[src/rtl/slice_stream_ctrl_if.sv]
// Handshake and memory-control bundle between slice_stream_ctrl and its consumer.
// The master modport is the controller side; the slave modport is the consumer side.
interface slice_stream_ctrl_if;
  logic       start;
  logic       abort;
  logic       read_file;
  logic [9:0] file_index;
  logic [5:0] line_index;
  logic       slice_valid;
  logic       slice_last;
  logic       slice_ready;
  logic       file_ack;
  logic       busy;
  logic       done;

  modport master (
    input  start, abort, slice_ready, file_ack,
    output read_file, file_index, line_index, slice_valid, slice_last, busy, done
  );

  modport slave (
    output start, abort, slice_ready, file_ack,
    input  read_file, file_index, line_index, slice_valid, slice_last, busy, done
  );
endinterface

[src/rtl/slice_stream_ctrl.sv]
// Sweeps files FIRST_FILE..FIRST_FILE+NUM_FILES-1: one load strobe per file, then streams
// its lines over valid/ready and waits for a per-file acknowledge before moving on.
module slice_stream_ctrl #(
  parameter int unsigned FIRST_FILE = 0,
  parameter int unsigned NUM_FILES  = 16,
  parameter int unsigned LINES      = 64
) (
  input  logic                clk,
  input  logic                rst,
  slice_stream_ctrl_if.master bus
);

  localparam logic [9:0] LAST_FILE  = 10'(FIRST_FILE + NUM_FILES - 1);
  localparam logic [9:0] FIRST_IDX  = 10'(FIRST_FILE);
  localparam logic [5:0] LAST_LINE  = 6'(LINES - 1);

  typedef enum logic [2:0] {
    S_IDLE,
    S_LOAD,
    S_STREAM,
    S_DRAIN,
    S_DONE
  } state_e;

  state_e     state_q, state_d;
  logic [9:0] file_q,  file_d;
  logic [5:0] line_q,  line_d;

  always_ff @(posedge clk or posedge rst) begin
    if (rst) begin
      state_q <= S_IDLE;
      file_q  <= '0;
      line_q  <= '0;
    end else begin
      state_q <= state_d;
      file_q  <= file_d;
      line_q  <= line_d;
    end
  end

  always_comb begin
    state_d = state_q;
    file_d  = file_q;
    line_d  = line_q;
    if (bus.abort) begin
      state_d = S_IDLE;
      line_d  = '0;
    end else begin
      unique case (state_q)
        S_IDLE: begin
          if (bus.start) begin
            state_d = S_LOAD;
            file_d  = FIRST_IDX;
            line_d  = '0;
          end
        end
        S_LOAD:   state_d = S_STREAM;
        S_STREAM: begin
          if (bus.slice_ready) begin
            line_d = line_q + 6'd1;
            if (line_q == LAST_LINE) begin
              state_d = S_DRAIN;
            end
          end
        end
        S_DRAIN: begin
          if (bus.file_ack) begin
            if (file_q == LAST_FILE) begin
              state_d = S_DONE;
            end else begin
              state_d = S_LOAD;
              file_d  = file_q + 10'd1;
            end
          end
        end
        S_DONE:   state_d = S_IDLE;
        default:  state_d = S_IDLE;
      endcase
    end
  end

  // Outputs decode registered state only, so ready/ack never reach them combinationally.
  assign bus.read_file   = (state_q == S_LOAD);
  assign bus.slice_valid = (state_q == S_STREAM);
  assign bus.slice_last  = (state_q == S_STREAM) && (line_q == LAST_LINE);
  assign bus.busy        = (state_q != S_IDLE);
  assign bus.done        = (state_q == S_DONE);
  assign bus.file_index  = file_q;
  assign bus.line_index  = line_q;

endmodule

[src/flat_wrapper.sv]
// flat-port wrapper written by rule: the top's interface ports become plain ports
module slice_stream_ctrl_flat 
#(
  parameter int unsigned FIRST_FILE = 0,
  parameter int unsigned NUM_FILES  = 16,
  parameter int unsigned LINES      = 64
)
  (clk, rst, bus_start, bus_abort, bus_slice_ready, bus_file_ack, bus_read_file, bus_file_index, bus_line_index, bus_slice_valid, bus_slice_last, bus_busy, bus_done);
  slice_stream_ctrl_if bus_i ();
  input  logic clk;
  input  logic rst;
  input wire logic [$bits(bus_i.start)-1:0] bus_start;
  input wire logic [$bits(bus_i.abort)-1:0] bus_abort;
  input wire logic [$bits(bus_i.slice_ready)-1:0] bus_slice_ready;
  input wire logic [$bits(bus_i.file_ack)-1:0] bus_file_ack;
  output wire logic [$bits(bus_i.read_file)-1:0] bus_read_file;
  output wire logic [$bits(bus_i.file_index)-1:0] bus_file_index;
  output wire logic [$bits(bus_i.line_index)-1:0] bus_line_index;
  output wire logic [$bits(bus_i.slice_valid)-1:0] bus_slice_valid;
  output wire logic [$bits(bus_i.slice_last)-1:0] bus_slice_last;
  output wire logic [$bits(bus_i.busy)-1:0] bus_busy;
  output wire logic [$bits(bus_i.done)-1:0] bus_done;
  assign bus_i.start = bus_start;
  assign bus_i.abort = bus_abort;
  assign bus_i.slice_ready = bus_slice_ready;
  assign bus_i.file_ack = bus_file_ack;
  assign bus_read_file = bus_i.read_file;
  assign bus_file_index = bus_i.file_index;
  assign bus_line_index = bus_i.line_index;
  assign bus_slice_valid = bus_i.slice_valid;
  assign bus_slice_last = bus_i.slice_last;
  assign bus_busy = bus_i.busy;
  assign bus_done = bus_i.done;
  slice_stream_ctrl #(.FIRST_FILE(FIRST_FILE), .NUM_FILES(NUM_FILES), .LINES(LINES)) u_core (.clk(clk), .rst(rst), .bus(bus_i));
endmodule
[config.mk]
export PLATFORM = ihp-sg13g2
export DESIGN_NAME = slice_stream_ctrl_flat
export DESIGN_NICKNAME = d
export VERILOG_FILES = /design/src/rtl/slice_stream_ctrl_if.sv /design/src/rtl/slice_stream_ctrl.sv /design/src/flat_wrapper.sv
export SDC_FILE = /design/constraint.sdc
export NUM_CORES = 1
export LEC_CHECK = 0
export ABC_AREA = 1
export BUFFER_PORTS_ARGS = -buffer_cell sg13g2_buf_2
export CAP_MARGIN = 30
export CORE_AREA = 25 25 92 95
export DETAILED_ROUTE_END_ITERATION = 6
export DIE_AREA = 0 0 117 120
export GPL_TIMING_DRIVEN = 1
export HOLD_SLACK_MARGIN = 0.08
export PLACE_DENSITY = 0.65
export SYNTH_ARGS = -nofsm -noshare
export SYNTH_HDL_FRONTEND = slang
export SYNTH_SLANG_ARGS = --single-unit
[constraint.sdc]
create_clock -name clk -period 3.24 [get_ports clk]
set_clock_uncertainty 0.05 [all_clocks]
set_input_delay 0.648 -clock clk [delete_from_list [all_inputs] [get_ports clk]]
set_output_delay 0.648 -clock clk [all_outputs]
set_load 0.02 [all_outputs]
======== Word level (Yosys, flattened, before mapping) ========
Cells that the tools add are included.
operators by class
  add/sub/neg operators ................... 2
  $mul .................................... 0
  div/mod/pow operators ................... 0
  $lt $le $gt $ge ......................... 0
  equality and inequality tests ........... 13
  shift operators ......................... 0
  muxes and demuxes ....................... 15
  bitwise operators ....................... 1
  reduce and logical (&&, ||, !) cells .... 8
operators by type and width
  cell                     number
  $mux W10                 3
  $pmux W10 S2             1
  $mux W3                  6
  $mux W6                  3
  $pmux W3 S4              1
  $pmux W6 S2              1
  $add A10 B1 Y10 const B  1
  $eq A10 B4 Y1 const B    1
  $ne A3 B3 Y1 const B     3
  $add A6 B1 Y6 const B    1
  $eq A3 B2 Y1 const B     2
  $eq A6 B6 Y1 const B     1
  $ne A2 B2 Y1 const B     3
  $reduce_bool A3 Y1       2
  $reduce_and A5 Y1        1
  $reduce_and A4 Y1        1
  $eq A3 B1 Y1 const B     1
  $eq A3 B3 Y1 const B     1
  $logic_not A3 Y1         1
  $ne A3 B2 Y1 const B     1
  $reduce_and A3 Y1        1
  $reduce_bool A2 Y1       1
  $logic_and A1 B1 Y1      1
  $not A1 Y1               1
storage, ports and cells
  bits in registers ....................... 19
  latch bits .............................. 0
  RAM bits ................................ 0
  ROM bits ................................ 0
  input port bits ......................... 6
  output and inout port bits .............. 21
  logic and storage cells ................. 42
  memories ................................ 0

======== Depth between registers and ports, before layout ========
Gate-level depths: netlist (run 1).
  depth in word-level cells ............... 5
  gate-level depth with buffers ........... 10
  mapped depth without buffers ............ 10

======== Least setup slack after synthesis (run 1) ========
Ideal clock, no wire load.
  path type ............................... flip-flop to output port
  start point ............................. reg u_core.line_q[0] (netlist: u_core.bus.line_index[0])
  end point ............................... out bus_slice_last
  arrival ................................. 0.848 ns
  required time ........................... 2.542 ns
  slack ................................... 1.694 ns
  cell stages (with the launch flop) ...... 7
  path buffers ............................ 0
  cell sequence ........................... dfrbpq_1 nand2_1 inv_1 nand2_1 nor2_1 nand3_1 nor2_1
on the way
  cells in the longest elaborated chain, start to end .. 2
RTL lines
  what                    RTL line                 source
  from (decl)             slice_stream_ctrl.sv:27  logic [5:0] line_q, line_d;
  from (signal assigned)  slice_stream_ctrl.sv:37  line_q <= line_d;
  $eq A6 B6 Y1            slice_stream_ctrl.sv:85  assign bus.slice_last = (state_q == S_STREAM) && (line_q == LAST_LINE);
  $logic_and A1 B1 Y1     slice_stream_ctrl.sv:85
  to (decl)               flat_wrapper.sv:20       output wire logic [$bits(bus_i.slice_last)-1:0] bus_slice_last;
No other way between the ends.

======== Worst setup path in the final report (run 1) ========
Ends and elaborated chain as after synthesis.

==> qor.csv, run 1 <==
stage,metric,value,unit
power_and_ir_drop,combPwrFrac,29.9,%
run_status,result_of_the_run,finished clean,
timing,timing_worst_slew_pin_value,0.320,ns
power_and_ir_drop,p_sw,0.208,mW
timing,post-route-min-period,1.85,ns
logic_synthesis,synthesis.area,1940,µm²
critical_path,rr_startpoint,u_core.state_q[0],
drt,drtIter0Drc,73,
finish,most-common-layout-cells,"31 x sg13g2_buf_2, 28 x sg13g2_nand2_1, 20 x sg13g2_inv_1, 19 x sg13g2_dfrbpq_1, 15 x sg13g2_a21oi_1",
drt,drt-wirelength-per-cell,22.0,µm
logic_synthesis,synth_warnings,1,
floorplan,number_of_well_tap_cells_placed,0,
grt,grt_antenna_before_repair,0,
min_path,hold_crit_path_type,reg -> reg,
min_path,holdPathStages,2,
logic_synthesis,unique_masters_post_synth,21,
logic_synthesis,synthSimpleGateAreaFrac,32.3,%
floorplan,core_area,4510,µm²
critical_path,rr_endpoint,u_core.bus.file_index[8],
power_and_ir_drop,power.clock.fraction,12.5,%
logic_synthesis,avgSynthCellArea,13.9,µm²
grt,largest_net_degree_at_the_start_of_global_routing,9,
timing,final_max_slew_viol_count,0,
power_and_ir_drop,pwr_density_cell,297,nW/µm²
timing,setup_viol,0,
logic_synthesis,synth_compound_area_share,12.7,%
clock_network,ctsHtreeMaxLevel,2,
critical_path,critical_path.max_fanout,5,
floorplan,die_w,117,µm
clock_network,cts-root-to-sink-buffers,2,
min_path,hold_path.startpoint,u_core.bus.file_index[9],
finish,design_area,2250,µm²
clock_network,num_cts_buffers,5,
timing,hold_viol,0,
floorplan,start_util,43.0,%
finish,leading_cell_type_in_the_layout_fill_and_taps_excluded,sg13g2_buf_2,
drt,postRouteAntennaNets,0,
grt,grt_overflow,0,
finish,antennaDiodeCount,0,
timing,finalCritPeriodShare,57.2,%
timing,setup_repair_after_global_routing_missed_its_margin,false,
min_path,min_delay_worst_endpoint,u_core.bus.file_index[9],
placement,gp_routability_congestion,0.513,
timing,setup_tns,0,ns
power_and_ir_drop,sequentialPowerShare,57.7,%
grt,grt_pass1_vias,1067,
power_and_ir_drop,vdd_ir_drop_max,2610,µV
grt,globalRouteTotalUtil,4.09,%
finish,final_nets,182,
clock_network,insertion_delay,0.20,ns
timing,highest_achievable_clock_rate,539,MHz
logic_synthesis,ys_seq_area_share,48.0,%
power_and_ir_drop,total_power,0.668,mW
logic_synthesis,mux_share_of_post_synthesis_cell_area,0,%
drt,wl_metal2,1970,µm
power_and_ir_drop,total_leakage_power,149,nW
placement,dp.final_hpwl,3120,µm
placement,placedInstanceArea,2200,µm²
clock_network,clock_tree_from_tritoncts,done,
critical_path,cp.required,2.54,ns
logic_synthesis,syn-num-nets,146,
logic_synthesis,synthesis.instances,140,
logic_synthesis,synth_comb_area_leader,simple AND/OR/NAND/NOR gates,
grt,grt_first_pass_wirelength,6330,µm
floorplan,die_area,14000,µm²
logic_synthesis,postSynthRegisterBits,19,
clock_network,post_cts_hold_buffer_count,0,
clock_network,cts_num_sinks,19,
placement,port_buffers,26,
critical_path,worstSetupEndpointType,output port,
finish,flow.area_growth_from_synthesis,15.9,%
drt,vias_per_cell,5.85,
critical_path,worst_r2r_path_depth,9,
drt,metal3RoutedLength,1760,µm
clock_network,root_buffer,sg13g2_buf_2,
drt,post-route-drc-count,0,
floorplan,floorplan.rows,18,
floorplan,chipHeight,120,µm
clock_network,ctsResizeCount,0,
critical_path,criticalPathCategory,reg -> out,
drt,finalWirelength,3850,µm
clock_network,post-cts-setup-buffers,0,
finish,final_layout_size_suffix_gt1_share,24.0,%
timing,max_slew_margin,87.2,%
critical_path,cp_data_arrival_time,1.16,ns
drt,top_layer,Metal4,
critical_path,r2r_setup_slack,1.78,ns
flow_run,drv_cap,0,
power_and_ir_drop,switching_share,31.1,%
drt,num_vias,1023,
logic_synthesis,synth_xor_xnor_area_share,0,%
drt,drt_pass1_iterations,4,
timing,fanout_violations,0,
clock_network,clkSlewWorstSetupHoldPaths,0.06,ns
critical_path,crit_path_start_kind,flip-flop,
drt,metal4_length,118,µm
power_and_ir_drop,p_int,0.460,mW
floorplan,io_pins,27,
kinds of logic after synthesis:
| logic type | after synthesis |
|---|---|
| buffers and inverters | 22 |
| and+or+nand+nor | 73 |
| DFF | 19 |
| AOI/OAI and AO/OA | 26 |
through the flow:
stage	utilization (%)	setup WS, ns	hold WS (ns)	std cells
after floorplan	-	1.69	0.263	140
after global placement	48.8	1.64	0.235	169
after detailed placement	48.8	1.60	0.246	169
after CTS	49.9	1.38	0.262	175
after global routing	49.9	1.25	0.293	175
final	49.9	1.39	0.255	175
power by group through the flow:
stage	Sequential [mW]	Combinational, mW	Clock [mW]
2_1_floorplan	0.398	0.125	0
3_3_place_gp	0.389	0.199	0
3_5_place_dp	0.391	0.201	0
4_1_cts	0.385	0.202	0.0857
5_1_grt	0.389	0.226	0.0944
6_report	0.385	0.200	0.0833
worst max-delay path by stage:
stage / start / to
floorplan: u_core.bus.line_index[0] / bus_slice_last
global placement: bus_abort / u_core.bus.file_index[9]
detailed placement: bus_abort / u_core.bus.file_index[8]
CTS: u_core.bus.line_index[0] / bus_slice_last
global route: u_core.bus.line_index[0] / bus_slice_last
finish: u_core.bus.line_index[0] / bus_slice_last
critical path, cell delays in order (launching register included):
cell and delay [ns]:
sg13g2_dfrbpq_1 0.23, sg13g2_nand2_1 0.09, sg13g2_inv_1 0.06, sg13g2_nand2_1 0.09, sg13g2_nor2_1 0.14, sg13g2_nand3_1 0.16, sg13g2_nor2_1 0.08, sg13g2_buf_2 0.11
cells in the mapped netlist (all sizes together):
library cell,n,area share (%)
nand2,31,12
inv,22,7.0
dfrbpq,19,48
a21oi,16,7.8
nor2,15,6.0
nand3,8,3.7
o21ai,7,3.3
nor3,5,2.7
nand2b,4,2.2
a22oi,3,1.7
nand3b,3,2.0
nor2b,3,1.4
nand4,2,1.1
and2,1,0.47
nor4,1,0.56
sequential cells by signal (all words and copies together) (netlist names):
register               count
u_core.bus.line_index      6
u_core.bus.file_index     10
u_core.state_q             3
per-layer routing:
metal	vias up	global-route usage, %
Metal2	456	10.2
Metal5	-	0
Metal3	28	6.59
Metal1	539	-
Metal4	0	0
final cells by class:
cell class                 instances  area [µm²]
inverter                          22         136
multi-input combinational         99         873
fill                             282        2260
timing repair buffer              29         258
sequential                        19         931
clock buffer                       5        45.4
clock inverter                     1        5.44
Power figures use the tool's default switching activity.
==> run 2: changes to the inputs <==
PLACE_DENSITY = 0.68   (was 0.65)
clock period = 1.7 ns   (was 3.24 ns; I/O delays follow)
==> run 2 against run 1 <==
Clock-buffer cell count is the same. Hold slack gained 0.0020 ns. Core utilization stayed put. Combinational power up 92%. Clock power grew 87%. Non-clock buffer count unchanged. Sequential cell count unchanged. Power increased by 91%. First-iteration DRC count shrank 32%. Sequential share of layout area stayed put. Die area unchanged. Critical path type unchanged. Critical endpoint unchanged. Highest routed layer unchanged.
==> qor.csv, run 2 (same netlist as run 1, synthesis figures left out) <==
stage,metric,value,unit
timing,highest_achievable_clock_rate,659,MHz
timing,setup_viol,0,
critical_path,cp_data_arrival_time,1.13,ns
finish,most-common-layout-cells,"31 x sg13g2_buf_2, 28 x sg13g2_nand2_1, 20 x sg13g2_inv_1, 19 x sg13g2_dfrbpq_1, 15 x sg13g2_a21oi_1",
clock_network,post_cts_hold_buffer_count,0,
placement,gp_routability_congestion,0.525,
timing,max_slew_margin,87.6,%
critical_path,critical_path.max_fanout,5,
timing,hold_viol,0,
floorplan,io_pins,27,
min_path,hold_path.startpoint,u_core.bus.line_index[2],
finish,flow.area_growth_from_synthesis,15.9,%
run_status,result_of_the_run,finished clean,
finish,multi_input_comb_area,873,µm²
clock_network,ctsResizeCount,0,
finish,seq_area,931,µm²
critical_path,worstSetupEndpointType,output port,
grt,grt_pass1_vias,1034,
floorplan,start_util,43.0,%
flow_run,drv_cap,0,
min_path,hold_crit_path_type,reg -> reg,
grt,globalRouteTotalUtil,4.08,%
power_and_ir_drop,total_leakage_power,149,nW
finish,design_area,2250,µm²
drt,post-route-drc-count,0,
drt,finalWirelength,3840,µm
clock_network,cts_num_sinks,19,
placement,dp.final_hpwl,3190,µm
timing,final_max_slew_viol_count,0,
timing,setup_repair_after_global_routing_missed_its_margin,false,
drt,drt-wirelength-per-cell,21.9,µm
drt,drt_pass1_iterations,4,
finish,final_nets,182,
floorplan,chipHeight,120,µm
finish,largest_reg_flops,10,
finish,antennaDiodeCount,0,
critical_path,criticalPathCategory,reg -> out,
grt,grt_overflow,0,
min_path,min_delay_worst_endpoint,u_core.bus.line_index[2],
grt,largest_net_degree_at_the_start_of_global_routing,9,
clock_network,clock_tree_from_tritoncts,done,
placement,port_buffers,26,
power_and_ir_drop,pwr_density_cell,568,nW/µm²
finish,final_layout_size_suffix_gt1_share,24.0,%
drt,postRouteAntennaNets,0,
timing,post-route-min-period,1.52,ns
clock_network,root_buffer,sg13g2_buf_2,
grt,grt_first_pass_wirelength,6310,µm
critical_path,rr_endpoint,u_core.bus.file_index[1],
placement,placedInstanceArea,2200,µm²
drt,vias_per_cell,5.59,
clock_network,num_cts_buffers,5,
clock_network,clkSlewWorstSetupHoldPaths,0.05,ns
grt,grt_antenna_before_repair,0,
floorplan,number_of_well_tap_cells_placed,0,
timing,setup_tns,0,ns
drt,drtIter0Drc,50,
critical_path,rr_startpoint,u_core.state_q[0],
timing,fanout_violations,0,
finish,leading_cell_type_in_the_layout_fill_and_taps_excluded,sg13g2_buf_2,
clock_network,post-cts-setup-buffers,0,
floorplan,core_area,4510,µm²
critical_path,worst_r2r_path_depth,9,
clock_network,insertion_delay,0.19,ns
critical_path,r2r_setup_slack,0.25,ns
floorplan,die_w,117,µm
floorplan,die_area,14000,µm²
timing,timing_worst_slew_pin_value,0.310,ns
power_and_ir_drop,vdd_ir_drop_max,8600,µV
finish,fillers,285,
timing,finalCritPeriodShare,89.3,%
clock_network,cts-root-to-sink-buffers,2,
drt,num_vias,978,
min_path,holdPathStages,2,
floorplan,floorplan.rows,18,
clock_network,ctsHtreeMaxLevel,2,
critical_path,crit_path_start_kind,flip-flop,
critical_path,cp.required,1.31,ns
==> run 2: cell counts in the layout (fill, tap and decap cells not counted) <==
No cell type changed its count.
==> run 2: metrics by stage <==
step                utilization, %  total power [mW]  instances  setup WS (ns)  hold slack (ns)
finish                        49.9              1.28        175          0.182            0.257
global route                  49.9              1.35        175         0.0350            0.275
CTS                           49.9              1.29        175          0.180            0.257
detailed placement            48.8              1.13        169          0.288            0.242
global placement              48.8              1.12        169          0.394            0.234
floorplan                        -             0.996        140          0.462            0.263
==> run 2: report_power, final <==
| group | switching [mW] | internal, mW | total (mW) |
|---|---|---|---|
| clock | 0.0959 | 0.0603 | 0.156 |
| combinational | 0.259 | 0.126 | 0.385 |
| sequential | 0.0448 | 0.691 | 0.736 |
==> run 2: final cells by class <==
type / instances / area share [%]
sequential: 19 / 41.4
multi-input combinational: 99 / 38.8
timing repair buffer: 29 / 11.5
inverter: 22 / 6.05
clock buffer: 5 / 2.02
clock inverter: 1 / 0.242
==> run 2: worst max-delay path by stage <==
stage | startpoint | to | slack (ns) | cells after the start
after floorplan | u_core.bus.line_index[0] | bus_slice_last | 0.46 | 6
after global placement | u_core.state_q[0] | u_core.bus.file_index[1] | 0.39 | 9
after detailed placement | u_core.state_q[0] | u_core.bus.file_index[1] | 0.29 | 9
after CTS | u_core.bus.line_index[0] | bus_slice_last | 0.18 | 7
after global routing | u_core.bus.line_index[0] | bus_slice_last | 0.04 | 7
final | u_core.bus.line_index[0] | bus_slice_last | 0.18 | 7
==> run 2: worst max-delay path, stage by stage, from the launching register on <==
cell and delay, ns:
sg13g2_dfrbpq_1 0.24, sg13g2_nand2_1 0.09, sg13g2_inv_1 0.05, sg13g2_nand2_1 0.09
sg13g2_nor2_1 0.13, sg13g2_nand3_1 0.14, sg13g2_nor2_1 0.08, sg13g2_buf_2 0.11
==> run 2: per-layer routing <==
| layer | track usage, % | vias up | wire length, µm |
|---|---|---|---|
| Metal4 | 0.0683 | 0 | 85 |
| Metal5 | 0 | - | 0 |
| Metal3 | 6.48 | 16 | 1770 |
| Metal2 | 10.3 | 421 | 1980 |
| Metal1 | - | 541 | - |
==> run 3: changes to the inputs <==
CELL_PAD_IN_SITES_DETAIL_PLACEMENT = 0   (was unset)
CELL_PAD_IN_SITES_GLOBAL_PLACEMENT = 1   (was unset)
CORE_AREA = 25 25 99 102   (was 25 25 92 95)
DIE_AREA = 0 0 124 127   (was 0 0 117 120)
PLACE_DENSITY = 0.73   (was 0.68)
==> run 3 against run 2 <==
Sequential power barely moved. Via count rose by 3.0%. First-iteration DRC count fell by 18%. Cell count did not move. Sequential share of layout area fell by 0.50 points. Routed wire length rose by 3.8%. Clock power rose by 38%. Critical path depth did not move. Critical endpoint unchanged. Highest routed layer unchanged.
==> qor.csv, run 3 (same netlist as run 1, synthesis figures left out) <==
stage,metric,value,unit
run_status,result_of_the_run,finished clean,
power_and_ir_drop,pwr_density_cell,585,nW/µm²
clock_network,insertion_delay,0.20,ns
critical_path,critical_path.n_buffers_inverters,2,
critical_path,r2r_setup_slack,0.23,ns
floorplan,chipHeight,127,µm
placement,port_buffers,26,
critical_path,criticalPathCategory,reg -> out,
grt,grt_overflow,0,
grt,grt_pass1_vias,1075,
placement,gp_routability_congestion,0.515,
drt,drt-wirelength-per-cell,22.8,µm
drt,num_vias,1007,
timing,fanout_violations,0,
clock_network,post-cts-setup-buffers,0,
critical_path,worstSetupEndpointType,output port,
finish,fin_util,43.1,%
critical_path,critical-path-slowest-cell,sg13g2_dfrbpq_1,
finish,seq_area,931,µm²
critical_path,cp_top_family,simple AND/OR/NAND/NOR gates,
drt,post-route-drc-count,0,
drt,postRouteAntennaNets,0,
clock_network,post_cts_hold_buffer_count,0,
timing,highest_achievable_clock_rate,675,MHz
critical_path,cp.depth,7,
clock_network,ctsHtreeMaxLevel,2,
clock_network,root_buffer,sg13g2_buf_4,
timing,setup_tns,0,ns
finish,final_nets,182,
critical_path,rr_endpoint,u_core.bus.file_index[3],
critical_path,crit_path_start_kind,flip-flop,
critical_path,crit_path_cell_trace,"nand2_1, inv_1, nand2_1, nor2_1, nand3_1, nor2_1, buf_2",
power_and_ir_drop,vdd_ir_drop_max,3350,µV
critical_path,cp.required,1.31,ns
clock_network,cts-root-to-sink-buffers,2,
critical_path,critPathMaxStageDelay,0.21,ns
timing,finalCritPeriodShare,87.1,%
drt,drt_pass1_iterations,4,
finish,final_layout_size_suffix_gt1_share,24.0,%
floorplan,die_area,15700,µm²
clock_network,ctsResizeCount,0,
grt,grt_first_pass_wirelength,6560,µm
floorplan,io_pins,27,
grt,largest_net_degree_at_the_start_of_global_routing,9,
critical_path,worst_r2r_path_depth,9,
critical_path,rr_startpoint,u_core.state_q[1],
floorplan,core_area,5270,µm²
finish,multi_input_comb_area,873,µm²
clock_network,cts_num_sinks,19,
timing,setup_repair_after_global_routing_missed_its_margin,false,
critical_path,timing.critical_path.from,u_core.bus.line_index[0],
timing,post-route-min-period,1.48,ns
critical_path,cp_data_arrival_time,1.09,ns
finish,fillers,355,
drt,finalWirelength,3990,µm
drt,vias_per_cell,5.75,
drt,drtIter0Drc,41,
clock_network,num_cts_buffers,5,
clock_network,clkSlewWorstSetupHoldPaths,0.04,ns
floorplan,die_w,124,µm
grt,globalRouteTotalUtil,3.82,%
timing,max_slew_margin,86.9,%
timing,final_max_slew_viol_count,0,
finish,flow.area_growth_from_synthesis,17.3,%
placement,dp.final_hpwl,3220,µm
clock_network,clock_tree_from_tritoncts,done,
floorplan,start_util,36.8,%
flow_run,drv_cap,0,
floorplan,number_of_well_tap_cells_placed,0,
grt,grt_antenna_before_repair,0,
finish,largest_reg_flops,10,
finish,most-common-layout-cells,"28 x sg13g2_nand2_1, 26 x sg13g2_buf_2, 20 x sg13g2_inv_1, 19 x sg13g2_dfrbpq_1, 15 x sg13g2_a21oi_1",
floorplan,floorplan.rows,19,
critical_path,setup.worst_path.end,bus_slice_last,
critical_path,critical_path.max_fanout,5,
finish,leading_cell_type_in_the_layout_fill_and_taps_excluded,sg13g2_nand2_1,
timing,timing_worst_slew_pin_value,0.328,ns
timing,setup_viol,0,
power_and_ir_drop,total_leakage_power,192,nW
timing,hold_viol,0,
finish,antennaDiodeCount,0,
min_path,hold_crit_path_type,reg -> reg,
-- run 3: changes by cell type in the layout (fill, tap and decap cells not counted) --
cell and delta:
sg13g2_buf_2 -5, sg13g2_buf_4 +5
-- run 3: layout make-up --
cell class / count / share of cell area, %
Inverter: 22 / 5.98
Timing Repair Buffer: 29 / 11.3
Multi-Input combinational cell: 99 / 38.4
Clock inverter: 1 / 0.239
Sequential cell: 19 / 40.9
Clock buffer: 5 / 3.19
-- run 3: power by group --
part	internal, mW	total [mW]	switching, mW
Clock	0.110	0.216	0.106
Combinational	0.126	0.382	0.256
Sequential	0.694	0.734	0.0395
Total	0.930	1.33	0.402
-- run 3: how the worst min path moves through the flow --
stage | startpoint | to | slack, ns | depth (start not counted)
floorplan | u_core.state_q[0] | u_core.state_q[0] | 0.26 | 2
global placement | u_core.bus.line_index[1] | u_core.bus.line_index[1] | 0.23 | 2
detailed placement | u_core.bus.line_index[1] | u_core.bus.line_index[1] | 0.24 | 2
CTS | u_core.bus.line_index[2] | u_core.bus.line_index[2] | 0.25 | 2
global route | u_core.bus.line_index[1] | u_core.bus.line_index[1] | 0.27 | 2
finish | u_core.bus.line_index[2] | u_core.bus.line_index[2] | 0.25 | 2
-- run 3: metal layers --
metal,vias to the layer above,routed length (µm),global-route usage (%)
Metal3,8,1860,6.20
Metal1,541,-,-
Metal4,0,19,0
Metal5,-,0,0
Metal2,458,2110,9.48
-- run 3: worst reg2reg max path: stages, from the launching register on --
cell and delay, ns:
sg13g2_dfrbpq_1 0.23, sg13g2_nand3_1 0.31, sg13g2_inv_4 0.12, sg13g2_a21oi_2 0.05, sg13g2_nor2_2 0.08, sg13g2_nand2_2 0.11, sg13g2_inv_4 0.05, sg13g2_buf_1 0.15
sg13g2_nand2_1 0.08, sg13g2_a22oi_1 0.10
-- run 3: per-stage QoR --
stage                     instance area (µm²)  total power [mW]  instances  setup WS, ns  hold slack (ns)
after floorplan                          1940             0.996        140         0.462            0.263
after global placement                   2200              1.13        169         0.330            0.231
after detailed placement                 2200              1.13        169         0.227            0.241
after CTS                                2280              1.35        175         0.215            0.253
after global routing                     2280              1.42        175        0.0685            0.267
final                                    2280              1.33        175         0.219            0.248
